File: src/rtl/line_window_gen.sv
// Sliding KxK window generator for a binary raster stream.
// A (K-1)-line shift chain feeds registered window taps. An IDLE/RUN/DONE FSM handles frame start, abort and completion.
module line_window_gen #(
    parameter int MAX_W = 28,
    parameter int MAX_H = 28,
    parameter int K     = 3
) (
    input  logic           clk,
    input  logic           rst,
    input  logic           start,
    input  logic [7:0]     img_w,
    input  logic [7:0]     img_h,
    input  logic           din_valid,
    input  logic           din,
    output logic [K*K-1:0] win,
    output logic           win_valid,
    output logic           busy,
    output logic           frame_done,
    output logic           cfg_err
);

    localparam int CHAIN_LEN = (K - 1) * MAX_W + K;
    localparam int OFF_W     = $clog2(CHAIN_LEN);
    localparam int CW        = $clog2(MAX_W);
    localparam int RW        = $clog2(MAX_H);

    typedef enum logic [1:0] {
        S_IDLE,
        S_RUN,
        S_DONE
    } state_t;

    state_t               state_q;
    logic [7:0]           w_lat_q;
    logic [7:0]           h_lat_q;
    logic [CW-1:0]        col_q;
    logic [RW-1:0]        row_q;
    logic [K*K-1:0]       win_q;
    logic                 win_valid_q;
    logic                 frame_done_q;
    logic                 cfg_err_q;

    // The register holds the older CHAIN_LEN-1 pixels.
    // Together with din it forms the full chain as seen after the shift.
    logic [CHAIN_LEN-2:0] chain_q;
    logic [CHAIN_LEN-1:0] chain_d;
    logic [K*K-1:0]       win_d;
    logic [OFF_W-1:0]     off;
    logic                 cfg_ok;
    logic                 start_ok;
    logic                 accept;
    logic                 col_last;
    logic                 row_last;
    logic                 win_pos;

    // NOTE: every signal assigned in always_comb gets a value on every path, otherwise a latch is inferred.
    always_comb begin
        cfg_ok   = (img_w >= 8'(K)) && (img_w <= 8'(MAX_W)) &&
                   (img_h >= 8'(K)) && (img_h <= 8'(MAX_H));
        start_ok = start && cfg_ok;
        accept   = (state_q == S_RUN) && din_valid && !start_ok;
        col_last = (col_q == CW'(w_lat_q - 8'd1));
        row_last = (row_q == RW'(h_lat_q - 8'd1));
        win_pos  = (row_q >= RW'(K - 1)) && (col_q >= CW'(K - 1));
        chain_d  = {chain_q, din};
        win_d    = '0;
        off      = '0;
        for (int r = 0; r < K; r++) begin
            for (int c = 0; c < K; c++) begin
                off            = OFF_W'(K - 1 - r) * OFF_W'(w_lat_q) + OFF_W'(K - 1 - c);
                win_d[r*K + c] = chain_d[off];
            end
        end
    end

    // NOTE: the line store has no reset; every tap is overwritten by pixels of the current frame before it is used.
    always_ff @(posedge clk) begin
        if (accept) begin
            chain_q <= chain_d[CHAIN_LEN-2:0];
        end
    end

    always_ff @(posedge clk) begin
        if (rst) begin
            state_q      <= S_IDLE;
            w_lat_q      <= '0;
            h_lat_q      <= '0;
            col_q        <= '0;
            row_q        <= '0;
            win_q        <= '0;
            win_valid_q  <= 1'b0;
            frame_done_q <= 1'b0;
            cfg_err_q    <= 1'b0;
        end else begin
            win_valid_q  <= 1'b0;
            frame_done_q <= 1'b0;
            cfg_err_q    <= start && !cfg_ok;
            if (state_q == S_DONE) begin
                state_q <= S_IDLE;
            end

            if (start_ok) begin
                state_q <= S_RUN;
                w_lat_q <= img_w;
                h_lat_q <= img_h;
                col_q   <= '0;
                row_q   <= '0;
            end else if (accept) begin
                if (col_last) begin
                    col_q <= '0;
                    row_q <= row_q + RW'(1);
                end else begin
                    col_q <= col_q + CW'(1);
                end
                if (win_pos) begin
                    win_valid_q <= 1'b1;
                    win_q       <= win_d;
                end
                if (row_last && col_last) begin
                    frame_done_q <= 1'b1;
                    state_q      <= S_DONE;
                end
            end
        end
    end

    assign win        = win_q;
    assign win_valid  = win_valid_q;
    assign frame_done = frame_done_q;
    assign cfg_err    = cfg_err_q;
    assign busy       = (state_q == S_RUN);

endmodule

File: config.mk
export PLATFORM = ihp-sg13g2
export DESIGN_NAME = line_window_gen
export DESIGN_NICKNAME = d
export VERILOG_FILES = /design/src/rtl/line_window_gen.sv
export SDC_FILE = /design/constraint.sdc
export NUM_CORES = 1
export LEC_CHECK = 0
export BUFFER_PORTS_ARGS = -buffer_cell sg13g2_buf_2
export CAP_MARGIN = 20
export CORE_MARGIN = 22
export CORE_UTILIZATION = 35
export DETAILED_ROUTE_END_ITERATION = 10
export GPL_ROUTABILITY_DRIVEN = 1
export PLACE_DENSITY = 0.61
export SLEW_MARGIN = 0
export SYNTH_ARGS = -nofsm -noshare
export SYNTH_HDL_FRONTEND = slang
export SYNTH_SLANG_ARGS = --single-unit
File: constraint.sdc
create_clock -name clk -period 1.31 [get_ports clk]
set_input_delay 0.262 -clock clk [delete_from_list [all_inputs] [get_ports clk]]
set_output_delay 0.262 -clock clk [all_outputs]
set_load 0.01 [all_outputs]
==> results.toml, run 1 <==
[outcome]
status = "complete, but fails checks"
violations = "max-fanout violations, negative setup slack"

[route]
wl_per_cell_um = 26.30
vias_per_cell = 6.057
ant_nets = 0
drtPass1Iterations = 4
drt_wl_total_mm = 22.64
drc = 0
vias = 5215
initialDrtViolationCount = 216

[global_route]
grt_pass1_wl_mm = 35.55
grt_max_degree = 17
grt.overflow.total = 0
track_usage = 0.06087
first_global_vias = 5341
antenna_found_initial = 0

[layout]
final-seq-area_um2 = 4561
fin_cells = 861
layout-drive-gt1-share = 0.1789
num_antenna_cells = 0
fillCellCount = 1886
syn2layout_area_growth_pct = 28.17
nets = 881
final_area_um2 = 14680
multiInputGateArea_um2 = 6254

[floorplan]
taps = 0
core-area_um2 = 32060
rows = 47
die_w_um = 224.9
die_h_um = 224.9
start_util = 0.3571
dieArea_um2 = 50570
io-pin-count = 34

[power_and_ir_drop]
p_int_w = 0.005776
clkPwrFrac = 0.401
p_switching_w = 0.0009716
p_leak_nw = 1182
power_w = 0.006749
p_per_area_nw_per_um2 = 459.8
power_frac_comb = 0.026
ir_drop_v = 0.01605
seqPwrFrac = 0.573
switching_share = 0.1440

[clocking]
cts.sinks = 93
path_clk_slew_ps = 30
tritoncts = "done"
clock_latency_ps = 310
cts_made_buffers = 17
htree_levels = 4
hold_buffers = 0
cts_buffer_depth = 2
cts-root-buf = "buf_8"

[critical_path]
cp.required_ps = 1500
critPathMaxFanout = 7
crit_path_end_kind = "register"
cp-start-kind = "register"
cp.arrival_ps = 1650
criticalPathCategory = "reg2reg"

[logic_synthesis]
syn_avg_cell_area_um2 = 19.31
synthFlopType = "dfrbpq_1"
synth_area_um2 = 11450
synthCells = 593
yosysSeqAreaShare = 0.3979
yosysUniqueCellTypes = 37
yosys_warnings = 1
ys_seq_elements = 93

[sta]
tightest_slew_ps = 228.9
slew_viol_final = 0
setup_ws_ps = -148.6
tns_ps = -1453
rsz0062_at_grt = "true"
setup_viol = 17
finalHoldViolCount = 0
period_share = 1.113
finalCriticalPeriod_ps = 1459
fanout_violations = 1
fin_hold_ws_ps = 121.3
fmax_mhz = 685.6
relSlewSlack = 0.9087
fin_skew_ps = 14.87

[placement]
dpl_cell_area_um2 = 13320
dp_cells = 817
port_buffers = 33
dpl.hpwl_mm = 17.22
place_congestion = 0.5341

[run]
maxCapViolations = 0

[worst_hold_path]
hold_path_class = "in2reg"
[flip-flops by register name, indices dropped and copies added (netlist names)]
name	count
cfg_err	1
chain_q	58
col_q	5
frame_done	1
h_lat_q	5
row_q	5
state_q	2
w_lat_q	6
win	9
win_valid	1
[power groups by stage]
stage / clock [W] / sequential (W) / combinational (W)
5_1_grt: 0.00289 / 0.00387 / 0.000194
2_1_floorplan: 0 / 0.00390 / 0.000106
6_report: 0.00271 / 0.00387 / 0.000175
3_3_place_gp: 0 / 0.00390 / 0.000161
4_1_cts: 0.00277 / 0.00387 / 0.000166
3_5_place_dp: 0 / 0.00390 / 0.000163
[placed cells by master, fill, tap and decap left out, types with 17 or more instances in the layout]
master    instances
tiehi            93
nor2b_1          22
mux4_1           35
nand2_1          18
a22oi_1          17
nor2_1           19
o21ai_1          32
buf_8            24
buf_2            58
buf_1           112
nand3_1          18
mux2_1          110
buf_16           21
dfrbpq_1         90
[worst paths after layout]
check,end,cells after the start,from,slack (ps)
setup / recovery,win[4],10,w_lat_q[2],-150
hold / removal,cfg_err,3,start,120
setup reg to reg,win[4],10,w_lat_q[2],-150
hold reg to reg,win[4],2,win[4],290
[cells by family after synthesis]
family | after synthesis | share of synthesized area
and+or+nand+nor | 175 | 0.1428
DFF | 93 | 0.3979
other | 1 | 0.0006338
muxes | 146 | 0.2924
xor gates and xnor gates | 17 | 0.02155
AOI/OAI and AO/OA | 88 | 0.08044
buffers and inverters | 73 | 0.06434
[critical path, cell delays in order (launching register included)]
cell and delay [ps]:
dfrbpq_2 200, buf_8 100, buf_1 80, buf_1 70
nand3_1 100, xnor2_1 140, buf_1 120, nand3_1 90
a221oi_1 230, or3_1 150, o21ai_1 50
[through the flow]
stage	util	setup WS (ps)
global placement	0.4155	-242.6
global route	0.4577	-243.6
finish	0.4577	-148.6
detailed placement	0.4155	-258.4
floorplan	-	-0.5631
CTS	0.4448	-143.8
[what timing repair did]
| action | in CTS | in global routing |
|---|---|---|
| setup buffers | 9 | 19 |
| pin swaps | 18 | 39 |
| setup endpoints to repair | 19 | 63 |
| gates resized for setup | 23 | 38 |
| gates cloned | 0 | 0 |
[per-layer routing]
layer,global-route usage,share of wire,up-vias,routed length [um]
Metal3,0.09920,0.45,119,10260
Metal4,0,0.028,6,637
Metal5,0,0.0020,-,45
Metal2,0.1497,0.52,2358,11690
Metal1,-,-,2732,-
[synth_stat cells (2+ instances only)]
master | n | area (um^2)
nand2_1 | 18 | 130.6
nor2_1 | 26 | 188.7
buf_8 | 7 | 165.1
and2_1 | 13 | 117.9
and3_1 | 2 | 25.40
buf_1 | 19 | 137.9
buf_4 | 12 | 174.2
nand2b_1 | 16 | 145.2
or3_1 | 6 | 76.20
nor4_1 | 6 | 65.32
or4_1 | 2 | 29.03
nor2b_1 | 24 | 217.7
buf_2 | 19 | 172.4
or2_1 | 6 | 54.43
mux2_1 | 111 | 2014
nor3_1 | 16 | 145.2
dfrbpq_1 | 93 | 4556
o21ai_1 | 32 | 290.3
nand3_1 | 18 | 163.3
nand3b_1 | 5 | 63.50
nand4_1 | 9 | 97.98
and4_1 | 2 | 29.03
xnor2_1 | 12 | 174.2
a21o_1 | 6 | 76.20
mux4_1 | 35 | 1334
a21oi_1 | 20 | 181.4
a221oi_1 | 12 | 174.2
nor2b_2 | 2 | 25.40
inv_1 | 16 | 87.09
a22oi_1 | 17 | 184.4
xor2_1 | 5 | 72.58
[area by class of cell]
| type | instances | area share |
|---|---|---|
| Multi-Input combinational cell | 426 | 0.4261 |
| Sequential cell | 93 | 0.3108 |
| Timing Repair Buffer | 213 | 0.1585 |
| Clock buffer | 17 | 0.05106 |
| Tie cell | 93 | 0.04599 |
| Inverter | 16 | 0.006428 |
| Clock inverter | 3 | 0.001113 |
(Power assumes the default switching activity.)
==> run 2: changes to the inputs <==
Settings changed: SETUP_SLACK_MARGIN set to 0.1.
==> run 2 against run 1 <==
Net effect: the run still ends with max-fanout violations, negative setup slack unresolved; critical path depth is 1 lower; final cell count is 1.5% higher; clock-buffer cell count stayed put; global-route usage is 0.063 points higher; worst setup slack better by 11 ps; sequential power hardly changed; wire length is 1.9% higher; total power is 0.29% lower; sequential cell count stayed put; cell area is 2.8% higher; first-iteration DRC count is 20% lower.
==> results.toml, run 2 (synthesis results as in run 1) <==
[critical_path]
cp-start-kind = "register"
crit_path_end_kind = "register"
critPathMaxFanout = 8
r2r_end = "win[4]"
criticalPathCategory = "reg2reg"
r2r_cells = 9
critical_path.startpoint = "w_lat_q[2]"
setup.worst_path.end = "win[4]"
cp.arrival_ps = 1630
rrSetupSlack_ps = -140
cp.required_ps = 1490
timing.rr.start = "w_lat_q[2]"

[clocking]
cts_buffer_depth = 2
htree_levels = 4
hold_buffers = 0
clock_latency_ps = 310
cts_made_buffers = 17
cts-root-buf = "buf_8"
tritoncts = "done"
path_clk_slew_ps = 30
cts.sinks = 93

[sta]
fin_skew_ps = 15.99
tightest_slew_ps = 231.9
relSlewSlack = 0.9075
slew_viol_final = 0
finalCriticalPeriod_ps = 1448
fanout_violations = 1
setup_ws_ps = -138.1
setup_viol = 19
rsz0062_at_grt = "true"
period_share = 1.105
fmax_mhz = 690.6
finalHoldViolCount = 0

[floorplan]
io-pin-count = 34
dieArea_um2 = 50570
start_util = 0.3571
core-area_um2 = 32060
rows = 47
taps = 0
die_h_um = 224.9
die_w_um = 224.9

[worst_hold_path]
hold_path_class = "in2reg"
holdPathStages = 3

[layout]
top_register = "chain_q"
nets = 894
num_antenna_cells = 0
layout_common_cells = "buf_1 (122), mux2_1 (111), tiehi (93)"
largest_register_ffs = 58
utilization = 0.4705
syn2layout_area_growth_pct = 31.75
layout_commonest_cell = "buf_1"
layout-drive-gt1-share = 0.1785

[outcome]
status = "complete, but fails checks"
violations = "max-fanout violations, negative setup slack"

[placement]
dpl.hpwl_mm = 18.01
place_congestion = 0.5333
port_buffers = 33

[global_route]
grt.overflow.total = 0
track_usage = 0.06149
grt_pass1_wl_mm = 36.24
grt_max_degree = 17
first_global_vias = 5449
antenna_found_initial = 0

[route]
ant_nets = 0
drt-metal2-wl_mm = 11.78
wl_metal3_mm = 10.80
wl_per_cell_um = 26.39
vias = 5221
drc = 0
vias_per_cell = 5.974
dr_wl_metal4_um = 485
drt_wl_total_mm = 23.07
drtPass1Iterations = 4
initialDrtViolationCount = 173

[power_and_ir_drop]
power_w = 0.006730
ir_drop_v = 0.005660
p_leak_nw = 1174
p_per_area_nw_per_um2 = 446.1

[run]
maxCapViolations = 0
## run 2: cell type report
class / instances / area (um^2)
flip-flops and latches: 93 / 4561
clock inverters: 3 / 16.33
inverters: 16 / 92.53
tie cells: 93 / 675.0
repair buffers: 226 / 2729
clock buffers: 17 / 749.3
multi-input cells: 426 / 6263
fillers: 1836 / 16980
## run 2: how the worst min path moves through the flow
stage / start / to / slack [ps]
after floorplan: state_q[1] / state_q[1] / 280
after global placement: win[3] / win[3] / 290
after detailed placement: win[0] / win[0] / 290
after CTS: start / cfg_err / 90
after global routing: start / cfg_err / 110
final: start / cfg_err / 120
## run 2: repair_timing
item,4_1_cts,5_1_grt
setup buffers,9,10
hold endpoints to repair,0,0
endpoints found under the setup margin,21,43
gates resized for setup,40,34
pin swaps,21,23
## run 2: through the flow
| step | std cells | instance area [um^2] | setup slack, ps | TNS (ps) | hold slack [ps] |
|---|---|---|---|---|---|
| 6_report | 874 | 15090 | -138.1 | -1009 | 124.8 |
| 5_1_grt | 874 | 15090 | -203.7 | -3016 | 109.8 |
| 4_1_cts | 864 | 14710 | -105.6 | -692.8 | 94.98 |
| 3_5_place_dp | 835 | 13550 | -212.7 | -14210 | 288.1 |
| 3_3_place_gp | 835 | 13550 | -212.6 | -13320 | 288.9 |
| 2_1_floorplan | 685 | 12420 | 19.76 | 0 | 279.9 |
## run 2: metal layers
metal	vias up	GRT usage	share of wire
Metal4	0	0	0.021
Metal1	2765	-	-
Metal3	102	0.1054	0.47
Metal5	-	0	0
Metal2	2354	0.1445	0.51
## run 2: critical path: stages, from the launching register on
cell and delay [ps]:
dfrbpq_2 220, buf_16 100, buf_16 80, buf_16 70, mux4_1 220, o21ai_1 150
a21oi_1 100, a221oi_1 200, or3_1 130, o21ai_1 50
## run 2: where the power goes
group	switching (W)	total, W	internal [W]
registers	0.0000115	0.00387	0.00386
logic	0.0000933	0.000185	0.0000917
clock network	0.000839	0.00267	0.00183
total	0.000944	0.00673	0.00578
==> run 3: changes to the inputs <==
Settings changed: CELL_PAD_IN_SITES_DETAIL_PLACEMENT set to 0, CELL_PAD_IN_SITES_GLOBAL_PLACEMENT set to 2, CTS_CLUSTER_SIZE set to 4, PLACE_DENSITY 0.61 to 0.78, TNS_END_PERCENT set to 1.
==> run 3 against run 2 <==
Net effect: the run still ends with max-fanout violations, negative setup slack unresolved; clock skew rose by 7.2 ps; clock-buffer cell count did not move; die area did not move; register-to-register slack barely moved; sequential power barely moved; largest cell class unchanged; largest power group unchanged.
==> results.toml, run 3 (synthesis results as in run 1) <==
[route]
vias = 5168
drt_wl_total_mm = 23.66
drc = 0
ant_nets = 0
drtPass1Iterations = 4
initialDrtViolationCount = 308
wl_per_cell_um = 27.64
vias_per_cell = 6.037

[global_route]
track_usage = 0.06364
grt_max_degree = 17
grt_pass1_wl_mm = 37.30
grt.overflow.total = 0
first_global_vias = 5457
antenna_found_initial = 0

[sta]
finalHoldViolCount = 0
rsz0062_at_grt = "true"
fin_skew_ps = 23.17
finalCriticalPeriod_ps = 1450
setup_viol = 12
fanout_violations = 1
setup_ws_ps = -140.0
tightest_slew_ps = 242.6
relSlewSlack = 0.9033
fin_hold_ws_ps = 110.9
fmax_mhz = 689.7
slew_viol_final = 0
period_share = 1.107

[power_and_ir_drop]
power_w = 0.006748
ir_drop_v = 0.01144
p_leak_nw = 1183
p_per_area_nw_per_um2 = 455.9

[floorplan]
core-area_um2 = 32060
io-pin-count = 34
die_h_um = 224.9
dieArea_um2 = 50570
rows = 47
start_util = 0.3571
taps = 0
die_w_um = 224.9

[clocking]
cts_buffer_depth = 2
cts-root-buf = "buf_8"
htree_levels = 4
cts_made_buffers = 17
cts.sinks = 93
clock_latency_ps = 320
path_clk_slew_ps = 30
tritoncts = "done"

[layout]
top_register = "chain_q"
layout_commonest_cell = "mux2_1"
largest_register_ffs = 58
layout_common_cells = "mux2_1 (111), buf_1 (109), tiehi (93)"
layout-drive-gt1-share = 0.1647
nets = 876
syn2layout_area_growth_pct = 29.28
final_area_um2 = 14800
num_antenna_cells = 0

[critical_path]
criticalPathCategory = "reg2reg"
cp.arrival_ps = 1630
cp-start-kind = "register"
cp.required_ps = 1490
critPathMaxFanout = 8
crit_path_end_kind = "register"

[placement]
dpl_cell_area_um2 = 13550
port_buffers = 33
dpl.hpwl_mm = 18.84
place_congestion = 0.5449

[run]
maxCapViolations = 0

[worst_hold_path]
hold_path_class = "in2reg"

[outcome]
status = "complete, but fails checks"
violations = "max-fanout violations, negative setup slack"
-- run 3: changes by cell type in the layout (fill, tap and decap cells not counted), sizes merged --
cell | before | now
buf | 243 | 225
-- run 3: cell type report --
class                   instances  area, um^2
tie cells                      93       675.0
fillers                      1860       17260
repair buffers                208        2473
clock buffers                  17       749.3
multi-input cells             426        6243
clock inverters                 3       16.33
flip-flops and latches         93        4560
inverters                      16       87.09
-- run 3: critical path: stages (launching register included) --
cell	delay, ps
dfrbpq_1	190
buf_8	100
buf_16	80
buf_16	70
buf_16	70
buf_8	70
nor2b_2	60
buf_1	80
a21oi_1	90
nor2_1	50
a221oi_1	110
nand2_1	130
a221oi_1	170
nor3_1	70
-- run 3: worst paths after layout --
check	start	end	slack [ps]	cells after the start
worst min-delay path	start	cfg_err	110	3
worst max-delay path	w_lat_q[2]	win[0]	-140	13
worst min register to register	win[4]	win[4]	300	2
worst max register to register	w_lat_q[2]	win[0]	-140	13
-- run 3: per-layer routing --
layer	GRT usage	up-vias	wire length (um)
Metal1	-	2725	-
Metal2	0.1600	2346	12500
Metal3	0.1008	97	10600
Metal4	0.0002603	0	559
Metal5	0	-	0
-- run 3: what timing repair did --
| action | 4_1_cts | 5_1_grt |
|---|---|---|
| pin swaps | 29 | 12 |
| resized for setup | 20 | 28 |
| cloned | 0 | 0 |
| hold endpoints to repair | 0 | 0 |
| hold buffers | 0 | 0 |
| setup buffers | 5 | 0 |
| setup endpoints to repair | 30 | 65 |
-- run 3: per-stage QoR --
stage,worst slack [ps],util,std cells,TNS [ps]
3_5_place_dp,-350.9,0.4227,831,-17200
4_1_cts,-141.2,0.4528,856,-1052
5_1_grt,-234.6,0.4617,856,-2235
3_3_place_gp,-230.1,0.4225,830,-15390
6_report,-140.0,0.4617,856,-909.4
2_1_floorplan,19.76,-,685,0
-- run 3: power by group --
group	switching [W]	internal (W)
sequential	0.0000107	0.00386
clock	0.000857	0.00184
combinational	0.0000929	0.0000912
total	0.000961	0.00579
